**src/rtl/epb_pkg.sv**
```systemverilog
// Shared constants and FSM encoding for the
// Wishbone-to-EPB bus initiator.
package epb_pkg;

  localparam int EPB_ADDR_LSB = 5;
  localparam int EPB_ADDR_MSB = 29;
  localparam int EPB_AW       = EPB_ADDR_MSB - EPB_ADDR_LSB + 1;
  localparam int EPB_DW       = 32;
  localparam int EPB_BEW      = EPB_DW / 8;

  typedef enum logic [2:0] {
    ST_IDLE    = 3'd0,
    ST_SETUP   = 3'd1,
    ST_STROBE  = 3'd2,
    ST_WAIT    = 3'd3,
    ST_DONE    = 3'd4,
    ST_ERR     = 3'd5,
    ST_RECOVER = 3'd6
  } epb_state_e;

  // Saturating increment used by the wait-for-RDY counter.
  function automatic int unsigned sat_inc(
    input int unsigned v,
    input int unsigned lim
  );
    return (v >= lim) ? lim : v + 1;
  endfunction

endpackage

```
**src/rtl/epb_sync_edge.sv**
```systemverilog
// Multi-flop synchroniser for an asynchronous EPB
// input plus a rising-edge pulse on the synced level.
module epb_sync_edge #(
  parameter int STAGES = 2
) (
  input  logic clk_i,
  input  logic rst_n_i,
  input  logic d_i,
  output logic rise_o
);

  logic [STAGES-1:0] sync_q;
  logic              dly_q;

  // Shift the async input through the chain and keep
  // a delayed copy of the last stage for edge detect.
  always_ff @(posedge clk_i or negedge rst_n_i) begin
    if (!rst_n_i) begin
      sync_q <= '0;
      dly_q  <= 1'b0;
    end else begin
      sync_q <= {sync_q[STAGES-2:0], d_i};
      dly_q  <= sync_q[STAGES-1];
    end
  end

  assign rise_o = sync_q[STAGES-1] & ~dly_q;

endmodule

```
**src/rtl/wb_epb_master.sv**
```systemverilog
// Wishbone slave that runs one EPB initiator cycle
// per access: setup, CS_N strobe, wait RDY, recover.
module wb_epb_master
  import epb_pkg::*;
#(
  parameter int BUS_ADDR_WIDTH  = 32,
  parameter int BUS_DATA_WIDTH  = 32,
  parameter int SETUP_CYCLES    = 1,
  parameter int RECOVERY_CYCLES = 2,
  parameter int TIMEOUT_CYCLES  = 255,
  parameter int SYNC_STAGES     = 2
) (
  input  logic                      wb_clk_i,
  input  logic                      wb_rst_n_i,
  input  logic                      wbs_cyc_i,
  input  logic                      wbs_stb_i,
  input  logic                      wbs_we_i,
  input  logic [3:0]                wbs_sel_i,
  input  logic [BUS_ADDR_WIDTH-1:0] wbs_adr_i,
  input  logic [BUS_DATA_WIDTH-1:0] wbs_dat_i,
  output logic [BUS_DATA_WIDTH-1:0] wbs_dat_o,
  output logic                      wbs_ack_o,
  output logic                      wbs_err_o,
  output logic                      epb_cs_n_o,
  output logic                      epb_oe_n_o,
  output logic                      epb_r_w_n_o,
  output logic [3:0]                epb_be_n_o,
  output logic [5:29]               epb_addr_o,
  output logic [0:31]               epb_data_o,
  output logic                      epb_data_oe_n_o,
  input  logic [0:31]               epb_data_i,
  input  logic                      epb_rdy_i
);

  localparam int TW = (TIMEOUT_CYCLES > 0) ?
                      $clog2(TIMEOUT_CYCLES + 1) : 1;
  localparam int RW = $clog2(RECOVERY_CYCLES + 1);
  localparam logic [TW-1:0] TO_LIM = TW'(TIMEOUT_CYCLES);
  localparam logic [3:0]    SU_END = 4'(SETUP_CYCLES - 1);
  localparam logic [RW-1:0] RC_END = RW'(RECOVERY_CYCLES - 1);

  epb_state_e state_q;

  logic                      cs_n_q;
  logic                      oe_n_q;
  logic                      r_w_n_q;
  logic [3:0]                be_n_q;
  logic [EPB_ADDR_LSB:EPB_ADDR_MSB] addr_q;
  logic [0:EPB_DW-1]         wdat_q;
  logic                      data_oe_n_q;
  logic [BUS_DATA_WIDTH-1:0] rdat_q;
  logic                      ack_q;
  logic                      err_q;
  logic                      abort_q;
  logic [3:0]                su_cnt_q;
  logic [RW-1:0]             rc_cnt_q;
  logic [TW-1:0]             to_cnt_q;
  logic [TW-1:0]             to_cnt_d;
  logic                      rdy_rise;
  logic                      to_hit;
  logic                      unused_adr;

  assign unused_adr = ^wbs_adr_i[BUS_ADDR_WIDTH-1:EPB_AW];

  epb_sync_edge #(
    .STAGES (SYNC_STAGES)
  ) u_rdy_sync (
    .clk_i   (wb_clk_i),
    .rst_n_i (wb_rst_n_i),
    .d_i     (epb_rdy_i),
    .rise_o  (rdy_rise)
  );

  // Saturating wait counter and timeout compare on
  // its next value, so ERR lands TIMEOUT clocks after
  // WAIT entry.
  always_comb begin
    to_cnt_d = TW'(sat_inc(32'(to_cnt_q), 32'(TO_LIM)));
    to_hit   = (TIMEOUT_CYCLES != 0) && (to_cnt_d == TO_LIM);
  end

  // Bus-cycle sequencer with registered EPB and WB outputs.
  always_ff @(posedge wb_clk_i or negedge wb_rst_n_i) begin
    if (!wb_rst_n_i) begin
      state_q     <= ST_IDLE;
      cs_n_q      <= 1'b1;
      oe_n_q      <= 1'b1;
      r_w_n_q     <= 1'b1;
      be_n_q      <= 4'hF;
      addr_q      <= '0;
      wdat_q      <= '0;
      data_oe_n_q <= 1'b1;
      rdat_q      <= '0;
      ack_q       <= 1'b0;
      err_q       <= 1'b0;
      abort_q     <= 1'b0;
      su_cnt_q    <= '0;
      rc_cnt_q    <= '0;
      to_cnt_q    <= '0;
    end else begin
      ack_q <= 1'b0;
      err_q <= 1'b0;
      if (!wbs_cyc_i) abort_q <= 1'b1;
      unique case (state_q)
        ST_IDLE: begin
          if (wbs_cyc_i && wbs_stb_i) begin
            addr_q      <= wbs_adr_i[EPB_AW-1:0];
            wdat_q      <= wbs_dat_i;
            be_n_q      <= ~wbs_sel_i;
            r_w_n_q     <= ~wbs_we_i;
            data_oe_n_q <= ~wbs_we_i;
            abort_q     <= 1'b0;
            su_cnt_q    <= '0;
            state_q     <= ST_SETUP;
          end
        end
        ST_SETUP: begin
          if (su_cnt_q == SU_END) begin
            cs_n_q  <= 1'b0;
            oe_n_q  <= ~r_w_n_q;
            state_q <= ST_STROBE;
          end else begin
            su_cnt_q <= su_cnt_q + 4'd1;
          end
        end
        ST_STROBE: begin
          to_cnt_q <= '0;
          state_q  <= ST_WAIT;
        end
        ST_WAIT: begin
          if (rdy_rise) begin
            if (r_w_n_q) rdat_q <= epb_data_i;
            cs_n_q      <= 1'b1;
            oe_n_q      <= 1'b1;
            data_oe_n_q <= 1'b1;
            ack_q       <= wbs_cyc_i & ~abort_q;
            state_q     <= ST_DONE;
          end else if (to_hit) begin
            cs_n_q      <= 1'b1;
            oe_n_q      <= 1'b1;
            data_oe_n_q <= 1'b1;
            err_q       <= wbs_cyc_i & ~abort_q;
            state_q     <= ST_ERR;
          end else begin
            to_cnt_q <= to_cnt_d;
          end
        end
        ST_DONE, ST_ERR: begin
          rc_cnt_q <= '0;
          state_q  <= ST_RECOVER;
        end
        ST_RECOVER: begin
          if (rc_cnt_q == RC_END) begin
            state_q <= ST_IDLE;
          end else begin
            rc_cnt_q <= rc_cnt_q + 1'b1;
          end
        end
        default: state_q <= ST_IDLE;
      endcase
    end
  end

  assign wbs_dat_o       = rdat_q;
  assign wbs_ack_o       = ack_q;
  assign wbs_err_o       = err_q;
  assign epb_cs_n_o      = cs_n_q;
  assign epb_oe_n_o      = oe_n_q;
  assign epb_r_w_n_o     = r_w_n_q;
  assign epb_be_n_o      = be_n_q;
  assign epb_addr_o      = addr_q;
  assign epb_data_o      = wdat_q;
  assign epb_data_oe_n_o = data_oe_n_q;

endmodule

```
**config.mk**
```make
export PLATFORM = ihp-sg13g2
export DESIGN_NAME = wb_epb_master
export DESIGN_NICKNAME = d
export VERILOG_FILES = /design/src/rtl/epb_pkg.sv /design/src/rtl/epb_sync_edge.sv /design/src/rtl/wb_epb_master.sv
export SDC_FILE = /design/constraint.sdc
export NUM_CORES = 1
export LEC_CHECK = 0
export ABC_AREA = 1
export BUFFER_PORTS_ARGS = -buffer_cell sg13g2_buf_2
export CAP_MARGIN = 20
export CELL_PAD_IN_SITES_DETAIL_PLACEMENT = 1
export CELL_PAD_IN_SITES_GLOBAL_PLACEMENT = 1
export CORE_ASPECT_RATIO = 0.8
export CORE_MARGIN = 18
export CORE_UTILIZATION = 37
export CTS_BUF_LIST = sg13g2_buf_4
export DETAILED_ROUTE_END_ITERATION = 16
export PLACE_DENSITY_LB_ADDON = 0.1
export SYNTH_ARGS = -nofsm -noshare
export SYNTH_HDL_FRONTEND = slang
export SYNTH_SLANG_ARGS = --single-unit
export TNS_END_PERCENT = 5
```
**constraint.sdc**
```tcl
create_clock -name wb_clk_i -period 1.2 [get_ports wb_clk_i]
set_input_delay 0 -clock wb_clk_i [delete_from_list [all_inputs] [get_ports wb_clk_i]]
set_output_delay 0 -clock wb_clk_i [all_outputs]
set_load 0.02 [all_outputs]
```
[Yosys cells after proc, flatten, opt, wreduce, memory -nomap -nowiden]
Index checks and enable logic that the tools add are counted.
Operators by class
  add/sub/neg operators: 3
  magnitude comparators: 1
  equal/unequal tests: 16
  muxes and demuxes: 31
  bitwise gates (word level): 7
  reductions and logical operators: 17
Operator list (count)
  2-to-1 mux 8 bit: 3
  case mux 3 bit (6 select lines): 1
  case mux 8 bit (2 select lines): 1
  2-to-1 mux 3 bit: 5
  AND reduction 3 bit: 5
  inequality test 2 bit, second input constant: 7
  2-to-1 mux 1 bit: 13
  nonzero test 2 bit: 5
  == test 3 bit, second input constant: 3
  adder 8 x 1 -> 8 bit, second input constant: 1
  == test 8 bit, second input constant: 1
  greater-or-equal comparator 8 bit, second input constant: 1
  2-to-1 mux 4 bit: 2
  case mux 4 bit (2 select lines): 1
  == test 3 x 2 -> 1 bit, second input constant: 2
  case mux 1 bit (2 select lines): 3
  adder 4 x 1 -> 4 bit, second input constant: 1
  logical NOT 4 bit: 1
  inverter 1 bit: 4
  inverter 4 bit: 1
  case mux 2 bit (2 select lines): 1
  AND reduction 2 bit: 2
  AND reduction 4 bit: 1
  == test 3 x 1 -> 1 bit, second input constant: 1
  other kinds (8): 9
Word-level totals
  register bits: 120
  input port bits: 106
  output and inout bits: 99
  word-level logic and storage cells: 92

[Logic depth before layout (Yosys ltp)]
Gate-level depths: netlist of run 1.
  word-level depth: 6
  mapped depth: 10
  gate-level depth less buffers: 10

[By module]
From an unflattened synthesis of run 1, not the netlist that was laid out.
Unflattened totals
  cells, all modules: 360
  area total of the unflattened synthesis: 8754.4 µm²
By module, submodules not included
  wb_epb_master: instances 1, cells an instance 355, area each 8589.3 µm², sequential area each 5731.7 µm²
  epb_sync_edge: instances 1, cells an instance 5, area each 165.1 µm², sequential area each 147.0 µm²

[Least setup slack after synthesis of run 1]
No wires, ideal clock.
  path kind: reg-to-reg
  from: register to_cnt_q[0]
  to: register state_q[1]
  library setup time: 0.127 ns
  arrival time: 0.993 ns
  data required time: 1.073 ns
  path slack: 0.080 ns
  cell stages (with the launch flop): 9
  buffers on the path: 0
  clock period less this slack: 1.120 ns
  cells stage by stage: dfrbpq_1 nand3_1 nor2_2 nand2_2 o21ai_1 nand2_2 a21oi_2 nand2_2 o21ai_1
Between the ends
  word-level cells in the longest chain between the ends: 5
  elaborated cells on any way between the ends: 6
  classes of those cells: 1 x add/sub; 1 x order compare; 2 x eq/ne; 1 x mux; 1 x reduce/logical
Ends and longest elaborated chain
  start, declared: line wb_epb_master.sv:57  | logic [TW-1:0] to_cnt_q;
  start signal, assigned: line wb_epb_master.sv:145  | to_cnt_q <= to_cnt_d;
  adder 8 x 1 -> 8 bit or greater-or-equal comparator 8 bit (tied branches): line epb_pkg.sv:26  | return (v >= lim) ? lim : v + 1;
  2-to-1 mux 8 bit *: line epb_pkg.sv:26
  == test 8 bit *: line wb_epb_master.sv:79  | to_hit = (TIMEOUT_CYCLES != 0) && (to_cnt_d == TO_LIM);
  inequality test 3 bit (no source line) *
  AND reduction 4 bit (no source line) *
  end signal, assigned: line wb_epb_master.sv:85  | state_q <= ST_IDLE;
  end signal, assigned: line wb_epb_master.sv:114  | state_q <= ST_SETUP;
  end signal, assigned: line wb_epb_master.sv:121  | state_q <= ST_STROBE;
  end, declared: line wb_epb_master.sv:42  | epb_state_e state_q;
Mark *: on every way between the ends. The rest lies on a longest branch, timed or not.
A chain may end at the register's enable or synchronous reset.

[Final worst setup path of run 1]
  from: register to_cnt_q[0]
  to: register to_cnt_q[7]
Between the ends
  word-level cells in the longest chain between the ends: 5
  elaborated cells on any way between the ends: 9
  classes of those cells: 1 x add/sub; 1 x order compare; 2 x eq/ne; 4 x mux; 1 x reduce/logical
Ends and longest elaborated chain (line)
  adder 8 x 1 -> 8 bit or greater-or-equal comparator 8 bit (tied branches): epb_pkg.sv:26
  2-to-1 mux 8 bit *: epb_pkg.sv:26
  == test 8 bit or 2-to-1 mux 8 bit (tied branches): wb_epb_master.sv:79, wb_epb_master.sv:138
  inequality test 2 bit (no source line) or 2-to-1 mux 8 bit (tied branches)
  AND reduction 3 bit (no source line) or case mux 8 bit (2 select lines) (tied branches)
Mark *: on every way between the ends. The rest lies on a longest branch, timed or not. The select of a mux whose other input is x is not followed.

==> run_results.csv, run 1 <==
group,metric,value,unit
drt,ant_nets,0,
logic_synthesis,ys_types,24,
floorplan,pin_count,205,
logic_synthesis,yosys.area.top_type,"dfrbpq_1",
worst_setup_path,rr_startpoint,"to_cnt_q[0]",
sta,final.min_clock_period,1190,ps
worst_setup_path,cpMostUsedCell,"nand2_2",
sta,drv_fanout,1,
sta,max_freq,838,MHz
sta,setup-violations-final,0,
clock_network,clock-root-buffer,"buf_4",
clock_network,h-tree-depth,5,
worst_setup_path,cp-startpoint,"to_cnt_q[0]",
drt,vias,4080,
logic_synthesis,ys.warnings.count,1,
clock_network,clock_latency,380,ps
power,power_density,1170,nW/um^2
power,p_comb_frac,0.298,
run_status,failed_checks,"fanout limit",
drt,routed-wl-metal3,9900,um
power,switching_share,0.267,
worst_hold_path,hold_start,"epb_rdy_i",
floorplan,dieArea,36200,um^2
layout,final_cells,773,
power,p_int,11.5,mW
worst_setup_path,required,1460,ps
sta,worst_pin_slew,234,ps
global_routing,grt_start_max_net_pins,17,
sta,slew_headroom,0.907,
clock_network,clock_path_buffers,3,
layout,drive_gt1_frac,0.369,
worst_setup_path,crit_type,"reg -> reg",
logic_synthesis,netlist.area_leader.share,0.668,
drt,wire_per_inst,30.7,um
layout,area_delta_synth_final,53.0,%
power,p_leak,665,nW
floorplan,core_region_area,23400,um^2
clock_network,cts_sinks,120,
power,irDropWorstVdd,8820,uV
placed_design,dp_hpwl,16600,um
sta,finalCritPeriodShare,0.994,
clock_network,cts_tree,"built",
drt,dr_wl_metal4,280,um
logic_synthesis,syn_avg_cell_area,24.3,um^2
layout,final_common_cell,"buf_2",
sta,finalHoldViolCount,0,
placed_design,io_buffers,197,
worst_setup_path,endpoint_kind,"register",
drt,first_iter_violations,146,
drt,highest_layer,"Metal4",
run,maxCapViolations,0,
sta,clock_skew,17.3,ps
drt,wl_metal2,13600,um
run_status,outcome,"finished, violations left",
logic_synthesis,seq_area_frac_synth,0.668,
drt,drc,0,
power,power_frac_seq,0.536,
logic_synthesis,syn_area,8800,um^2
floorplan,die_x,208,um
sta,tns,0,ps
sta,fin_hold_ws,96.9,ps
worst_setup_path,cpPeakStageDelay,200,ps
clock_network,path_clk_slew,40,ps
worst_setup_path,worstPathMaxFanout,8,
logic_synthesis,syn-instance-count,362,
floorplan,num_tap_cells,0,
worst_hold_path,hold_path.class,"in -> reg",
clock_network,cts_buffers,49,
global_routing,antenna_found_initial,0,
floorplan,rows,36,
floorplan,start_util,0.376,
global_routing,grt_overflow,0,
floorplan,die_h,174,um
placed_design,dp.cells,610,
worst_setup_path,path_cells,"nand3_1 > nor2_2 > nand2_2 > o21ai_1 > nand2_2 > nand2_2 > nand2_2 > buf_8 > a21oi_1 > nor2_1",
power,power.switching,4.20,mW
power,p_total,15.7,mW
sta,drv_slew,0,
logic_synthesis,synth_seq_cells,120,
worst_setup_path,start_kind,"register",
drt,firstDrtPassIters,4,
global_routing,grt_usage,0.0864,
logic_synthesis,synth_area_leaders,"dfrbpq_1, mux2_1, o21ai_1, nand2_1, inv_1",
global_routing,grt_pass1_wl,35200,um
logic_synthesis,syn_nets,468,
drt,drt-vias-per-instance,5.28,
layout,layout_common_cells,"buf_2, dfrbpq_1, dlygate4sd3_1",
layout,nets,873,
power,clkPwrFrac,0.166,
placed_design,globalplace.congestion,0.503,
worst_setup_path,cp.arrival,1450,ps
sta,rsz0062_at_grt,"true",
global_routing,grt_pass1_vias,4574,
worst_setup_path,crit_path_top_delay_cell,"dfrbpq_2",
layout,diodes,0,
drt,finalWirelength,23800,um
## critical path, delay by kind of cell (launching register included)
family / cells / cell delay (ps)
AND/OR/NAND/NOR: 7 / 620
buffers and inverters: 1 / 120
flip-flops: 1 / 200
AO/OA/AOI/OAI: 2 / 140
## layer usage
| layer | global-route usage | up-vias |
|---|---|---|
| Metal5 | 0 | - |
| Metal2 | 0.220 | 1902 |
| Metal4 | 0.00251 | 0 |
| Metal3 | 0.131 | 21 |
| Metal1 | - | 2157 |
## per-stage QoR
step                      utilization  instance area (um^2)  setup slack (ps)
after floorplan                     -                  8800              80.2
after global placement          0.470                 11000              14.6
after detailed placement        0.470                 11000             -53.3
after CTS                       0.573                 13400             -8.34
after global routing            0.576                 13500             -85.2
final                           0.576                 13500              6.74
## worst paths after layout
check | end | slack (ps) | depth (start not counted)
min | u_rdy_sync.sync_q[0] | 100 | 2
max reg2reg | to_cnt_q[7] | 7 | 10
max in group asynchronous | epb_addr_o[22] | 470 | 4
min reg2reg | u_rdy_sync.sync_q[1] | 190 | 0
max | to_cnt_q[7] | 7 | 10
min in group asynchronous | u_rdy_sync.dly_q | 270 | 2
## cell usage after synthesis
library cell,count
a21oi_1,13
inv_4,1
nand2b_1,3
nor2_2,1
nor2b_1,2
a21o_1,2
nand2_2,9
xnor2_1,4
nand3_1,5
nor3_2,1
nor2b_2,1
nor2_1,14
nand4_1,1
nor3_1,6
nand2_1,24
mux2_1,89
inv_2,2
a22oi_1,3
buf_1,8
inv_1,27
a21oi_2,2
buf_4,4
dfrbpq_1,120
o21ai_1,20
## kinds of logic (layout without fill, tap and decap cells)
group                  after synthesis  count (layout)  synth area share
flip-flops                         120             120             0.668
XOR/XNOR                             4               4           0.00660
buffers and inverters               42             453            0.0328
AND/OR/NAND/NOR                     67              67            0.0648
AO/OA/AOI/OAI                       40              40            0.0439
multiplexers                        89              89             0.184
## cell type report
type / count / area, um^2
Timing Repair Buffer: 366 / 4000
Clock buffer: 49 / 711
Inverter: 30 / 178
Fill cell: 1441 / 9920
Multi-Input combinational cell: 200 / 2640
Sequential cell: 120 / 5880
Clock inverter: 8 / 43.5
## flip-flops by register name (all words and copies together), names as in the netlist, 2 cells and up
name,count
epb_addr_o,25
epb_be_n_o,4
epb_data_o,32
rc_cnt_q,2
state_q,3
su_cnt_q,4
to_cnt_q,8
u_rdy_sync.sync_q,2
wbs_dat_o,32
## what timing repair did
item,CTS,global route
hold endpoints to repair,106,0
gates resized for setup,2,6
setup buffers,2,6
pin swaps,1,7
setup endpoints to repair,26,77
hold buffers,98,0
## power by group through the flow
stage	Clock [mW]	Combinational, mW	Sequential [mW]
floorplan	0	1.60	9.19
global placement	0	4.35	8.41
detailed placement	0	4.40	8.46
global route	2.87	5.05	8.57
CTS	2.64	4.64	8.42
finish	2.62	4.69	8.43
Note: power is estimated with default switching activity, not from simulation.
==> run 2: changes to the inputs <==
- CORE_UTILIZATION: 37 -> 44
- SETUP_SLACK_MARGIN: unset -> 0.1
- clock period: 1.2 -> 1.5 ns (I/O delays scaled with it)
==> run_results.csv, run 2 (synthesized netlist as in run 1, its figures left out) <==
group,metric,value,unit
drt,first_iter_violations,225,
worst_setup_path,cp-endpoint,"wbs_dat_o[8]",
worst_setup_path,endpoint_kind,"register",
drt,drc,0,
sta,slew_headroom,0.896,
layout,drive_gt1_frac,0.361,
layout,seqCellArea,5880,um^2
sta,tns,0,ps
layout,area_delta_synth_final,50.1,%
layout,nets,850,
power,switching_share,0.275,
clock_network,path_clk_slew,40,ps
floorplan,dieArea,31500,um^2
sta,finalCritPeriodShare,0.852,
run_status,outcome,"finished, violations left",
power,power.switching,3.48,mW
global_routing,grt_start_max_net_pins,17,
worst_setup_path,cp.arrival,1530,ps
sta,setup-violations-final,0,
floorplan,die_h,162,um
placed_design,dp_hpwl,16000,um
clock_network,clock_latency,390,ps
drt,vias,4249,
sta,fin_hold_ws,89.9,ps
power,p_comb_frac,0.295,
power,power_frac_seq,0.536,
worst_setup_path,start_kind,"register",
drt,firstDrtPassIters,4,
power,p_leak,445,nW
drt,drt-vias-per-instance,5.67,
worst_setup_path,crit_type,"reg -> reg",
floorplan,pin_count,205,
sta,clock_skew,15.9,ps
global_routing,grt_usage,0.107,
layout,layout_common_cells,"buf_2, dfrbpq_1, dlygate4sd3_1",
drt,wire_per_inst,33.8,um
drt,ant_nets,0,
placed_design,globalplace.congestion,0.494,
global_routing,grt_pass1_vias,4703,
run_status,failed_checks,"fanout limit",
sta,drv_fanout,1,
sta,final.min_clock_period,1280,ps
clock_network,clock-root-buffer,"buf_4",
worst_setup_path,worstPathMaxFanout,7,
clock_network,cts_buffers,49,
worst_hold_path,hold_path.class,"in -> reg",
drt,finalWirelength,25400,um
floorplan,die_x,194,um
power,irDropWorstVdd,5500,uV
floorplan,start_util,0.448,
layout,fillers,1137,
sta,max_freq,782,MHz
floorplan,core_region_area,19600,um^2
global_routing,grt_overflow,0,
sta,drv_slew,0,
floorplan,rows,33,
worst_setup_path,r2r_slack,220,ps
power,p_int,9.17,mW
layout,diodes,0,
clock_network,cts_tree,"built",
layout,multi_input_area,2640,um^2
worst_setup_path,r2r_end,"wbs_dat_o[8]",
global_routing,antenna_found_initial,0,
sta,worst_pin_slew,261,ps
floorplan,num_tap_cells,0,
sta,finalHoldViolCount,0,
worst_setup_path,required,1750,ps
placed_design,io_buffers,197,
power,power_density,958,nW/um^2
clock_network,clock_path_buffers,3,
worst_setup_path,cp-startpoint,"state_q[0]",
clock_network,h-tree-depth,5,
clock_network,cts_sinks,120,
worst_setup_path,r2r_cells,7,
sta,rsz0062_at_grt,"false",
layout,final_common_cell,"buf_2",
global_routing,grt_pass1_wl,37300,um
power,clkPwrFrac,0.169,
worst_setup_path,rr_startpoint,"state_q[0]",
run,maxCapViolations,0,
==> run 2: critical path: stages (launching register included) <==
cell      delay, ps
dfrbpq_1        210
nor2b_2         170
nand2_2         110
nor3_2          110
nand2_2          90
buf_4           120
buf_1           180
mux2_1          180
==> run 2: what timing repair did <==
item	4_1_cts	5_1_grt
pin swaps	1	2
endpoints found under the setup margin	1	7
endpoints found under the hold margin	103	0
hold buffers	98	0
setup buffers	1	5
cloned	0	0
gates resized for setup	0	2
==> run 2: cell type report <==
cell class | count | share of cell area
clock buffers | 49 | 0.0539
flip-flops and latches | 120 | 0.445
clock inverters | 8 | 0.00330
inverters | 30 | 0.0131
multi-input cells | 200 | 0.200
repair buffers | 343 | 0.285
==> run 2: how the worst min path moves through the flow <==
stage                         start              endpoint  cells after the start
after CTS                 epb_rdy_i  u_rdy_sync.sync_q[0]                      2
after global routing      epb_rdy_i  u_rdy_sync.sync_q[0]                      2
final                     epb_rdy_i  u_rdy_sync.sync_q[0]                      2
after detailed placement  epb_rdy_i  u_rdy_sync.sync_q[0]                      1
after global placement    epb_rdy_i  u_rdy_sync.sync_q[0]                      1
after floorplan           epb_rdy_i  u_rdy_sync.sync_q[0]                      0
==> run 2: power groups by stage <==
stage	registers [mW]	clock network [mW]	logic (mW)
6_report	6.78	2.14	3.73
5_1_grt	6.89	2.33	4.01
4_1_cts	6.72	2.11	3.66
3_5_place_dp	6.75	0	3.46
3_3_place_gp	6.70	0	3.41
2_1_floorplan	7.36	0	1.28
==> run 2: per-stage QoR <==
step | cells | area, um^2 | utilization | total power, mW | worst slack, ps
after floorplan | 362 | 8800 | - | 8.63 | 380
after global placement | 589 | 10800 | 0.550 | 10.1 | 206
after detailed placement | 589 | 10800 | 0.550 | 10.2 | 126
after CTS | 745 | 13200 | 0.670 | 12.5 | 116
after global routing | 750 | 13200 | 0.672 | 13.2 | 118
final | 750 | 13200 | 0.672 | 12.7 | 222
==> run 2: routing by layer <==
| layer | track usage | wire, um | up-vias |
|---|---|---|---|
| Metal1 | - | - | 2104 |
| Metal2 | 0.278 | 14500 | 2076 |
| Metal3 | 0.160 | 10500 | 65 |
| Metal4 | 0.00168 | 378 | 4 |
| Metal5 | 0 | 7 | - |
==> run 3: changes to the inputs <==
- PLACE_DENSITY: unset -> 0.9
- PLACE_DENSITY_LB_ADDON: 0.1 -> unset
==> run_results.csv, run 3 (synthesized netlist as in run 1, its figures left out) <==
group,metric,value,unit
drt,drc,0,
placed_design,globalplace.congestion,0.581,
run_status,outcome,"finished, violations left",
floorplan,rows,33,
sta,final.min_clock_period,1340,ps
power,switching_share,0.280,
power,power_density,958,nW/um^2
power,p_total,12.8,mW
run,maxCapViolations,0,
floorplan,num_tap_cells,0,
layout,drive_gt1_frac,0.369,
global_routing,grt_pass1_wl,39100,um
power,irDropWorstVdd,16100,uV
sta,drv_fanout,1,
worst_setup_path,cp.arrival,1590,ps
sta,fin_ws,157,ps
power,power.switching,3.57,mW
worst_setup_path,required,1750,ps
placed_design,io_buffers,197,
power,p_comb_frac,0.294,
clock_network,cts_buffers,49,
drt,first_iter_violations,203,
clock_network,h-tree-depth,5,
layout,seqCellArea,5880,um^2
global_routing,grt_overflow,0,
sta,max_freq,745,MHz
power,p_int,9.20,mW
drt,drt-vias-per-instance,5.75,
drt,finalWirelength,26700,um
clock_network,clock_path_buffers,3,
sta,setup-violations-final,0,
placed_design,place_ws,93.6,ps
floorplan,pin_count,205,
clock_network,clock_latency,390,ps
worst_setup_path,worstPathMaxFanout,8,
floorplan,start_util,0.448,
worst_setup_path,crit_type,"reg -> reg",
global_routing,antenna_found_initial,0,
drt,ant_nets,0,
drt,vias,4345,
layout,diodes,0,
floorplan,dieArea,31500,um^2
power,p_leak,441,nW
worst_setup_path,endpoint_kind,"register",
floorplan,die_x,194,um
sta,slew_headroom,0.891,
sta,finalHoldViolCount,0,
layout,area_delta_synth_final,51.5,%
sta,tns,0,ps
clock_network,clock-root-buffer,"buf_4",
floorplan,die_h,162,um
power,clkPwrFrac,0.169,
global_routing,grt_start_max_net_pins,17,
layout,nets,856,
sta,rsz0062_at_grt,"true",
layout,fillers,1113,
global_routing,grt_pass1_vias,4687,
clock_network,cts_sinks,120,
floorplan,core_region_area,19600,um^2
drt,firstDrtPassIters,4,
power,power_frac_seq,0.537,
worst_hold_path,hold_path.class,"in -> reg",
sta,clock_skew,16.5,ps
layout,layout_common_cells,"buf_2, dfrbpq_1, dlygate4sd3_1",
run_status,failed_checks,"fanout limit",
clock_network,path_clk_slew,50,ps
worst_setup_path,start_kind,"register",
sta,finalCritPeriodShare,0.895,
clock_network,cts_tree,"built",
sta,worst_pin_slew,273,ps
sta,drv_slew,0,
sta,fin_hold_ws,114,ps
layout,multi_input_area,2640,um^2
global_routing,grt_usage,0.113,
drt,wire_per_inst,35.3,um
layout,final_common_cell,"buf_2",
placed_design,dp_hpwl,16800,um
worst_setup_path,r2r_slack,160,ps
[run 3: cell types whose count changed in the layout (fill, tap and decap cells not counted), sizes merged]
| cell | previous run | this run |
|---|---|---|
| buf | 294 | 300 |
[run 3: timing repair]
action	in CTS	in global routing
hold endpoints to repair	104	0
hold buffers	98	0
setup endpoints to repair	5	69
resized for setup	0	4
pin swaps	1	3
setup buffers	1	12
[run 3: worst max-delay path: stages, from the launching register on]
cell and delay [ps]:
dfrbpq_1 210, nor2b_2 150, nand2_2 120, nor3_2 130
nand2_2 190, buf_8 140, buf_2 100, mux2_1 160
[run 3: worst paths after layout]
path	start	to	cells past startpoint
min in group asynchronous	wb_rst_n_i	epb_data_oe_n_o	3
worst min register to register	u_rdy_sync.sync_q[1]	u_rdy_sync.dly_q	0
worst max-delay path	state_q[0]	wbs_dat_o[13]	7
max in group asynchronous	wb_rst_n_i	su_cnt_q[1]	4
worst max register to register	state_q[0]	wbs_dat_o[13]	7
worst min-delay path	epb_rdy_i	u_rdy_sync.sync_q[0]	2
[run 3: power by group through the flow]
stage / logic (mW) / registers [mW] / clock network, mW
floorplan: 1.28 / 7.36 / 0
global placement: 3.33 / 6.76 / 0
detailed placement: 3.46 / 6.83 / 0
CTS: 3.63 / 6.80 / 2.10
global route: 4.00 / 6.96 / 2.33
finish: 3.75 / 6.86 / 2.16
[run 3: area by class of cell]
cell class / count / share of cell area
Inverter: 30 / 0.0129
Clock inverter: 8 / 0.00327
Sequential cell: 120 / 0.441
Clock buffer: 49 / 0.0534
Multi-Input combinational cell: 200 / 0.198
Timing Repair Buffer: 349 / 0.291
[run 3: stage by stage]
step / util / instances / cell area [um^2]
final: 0.679 / 756 / 13300
after global routing: 0.679 / 756 / 13300
after CTS: 0.673 / 744 / 13200
after detailed placement: 0.553 / 588 / 10900
after global placement: 0.553 / 588 / 10900
after floorplan: - / 362 / 8800
[run 3: routing by layer]
metal / wire length [um] / GRT usage / up-vias
Metal1: - / - / 2113
Metal2: 16400 / 0.317 / 2156
Metal3: 9660 / 0.149 / 73
Metal4: 576 / 0.00434 / 3
Metal5: 28 / 0 / -
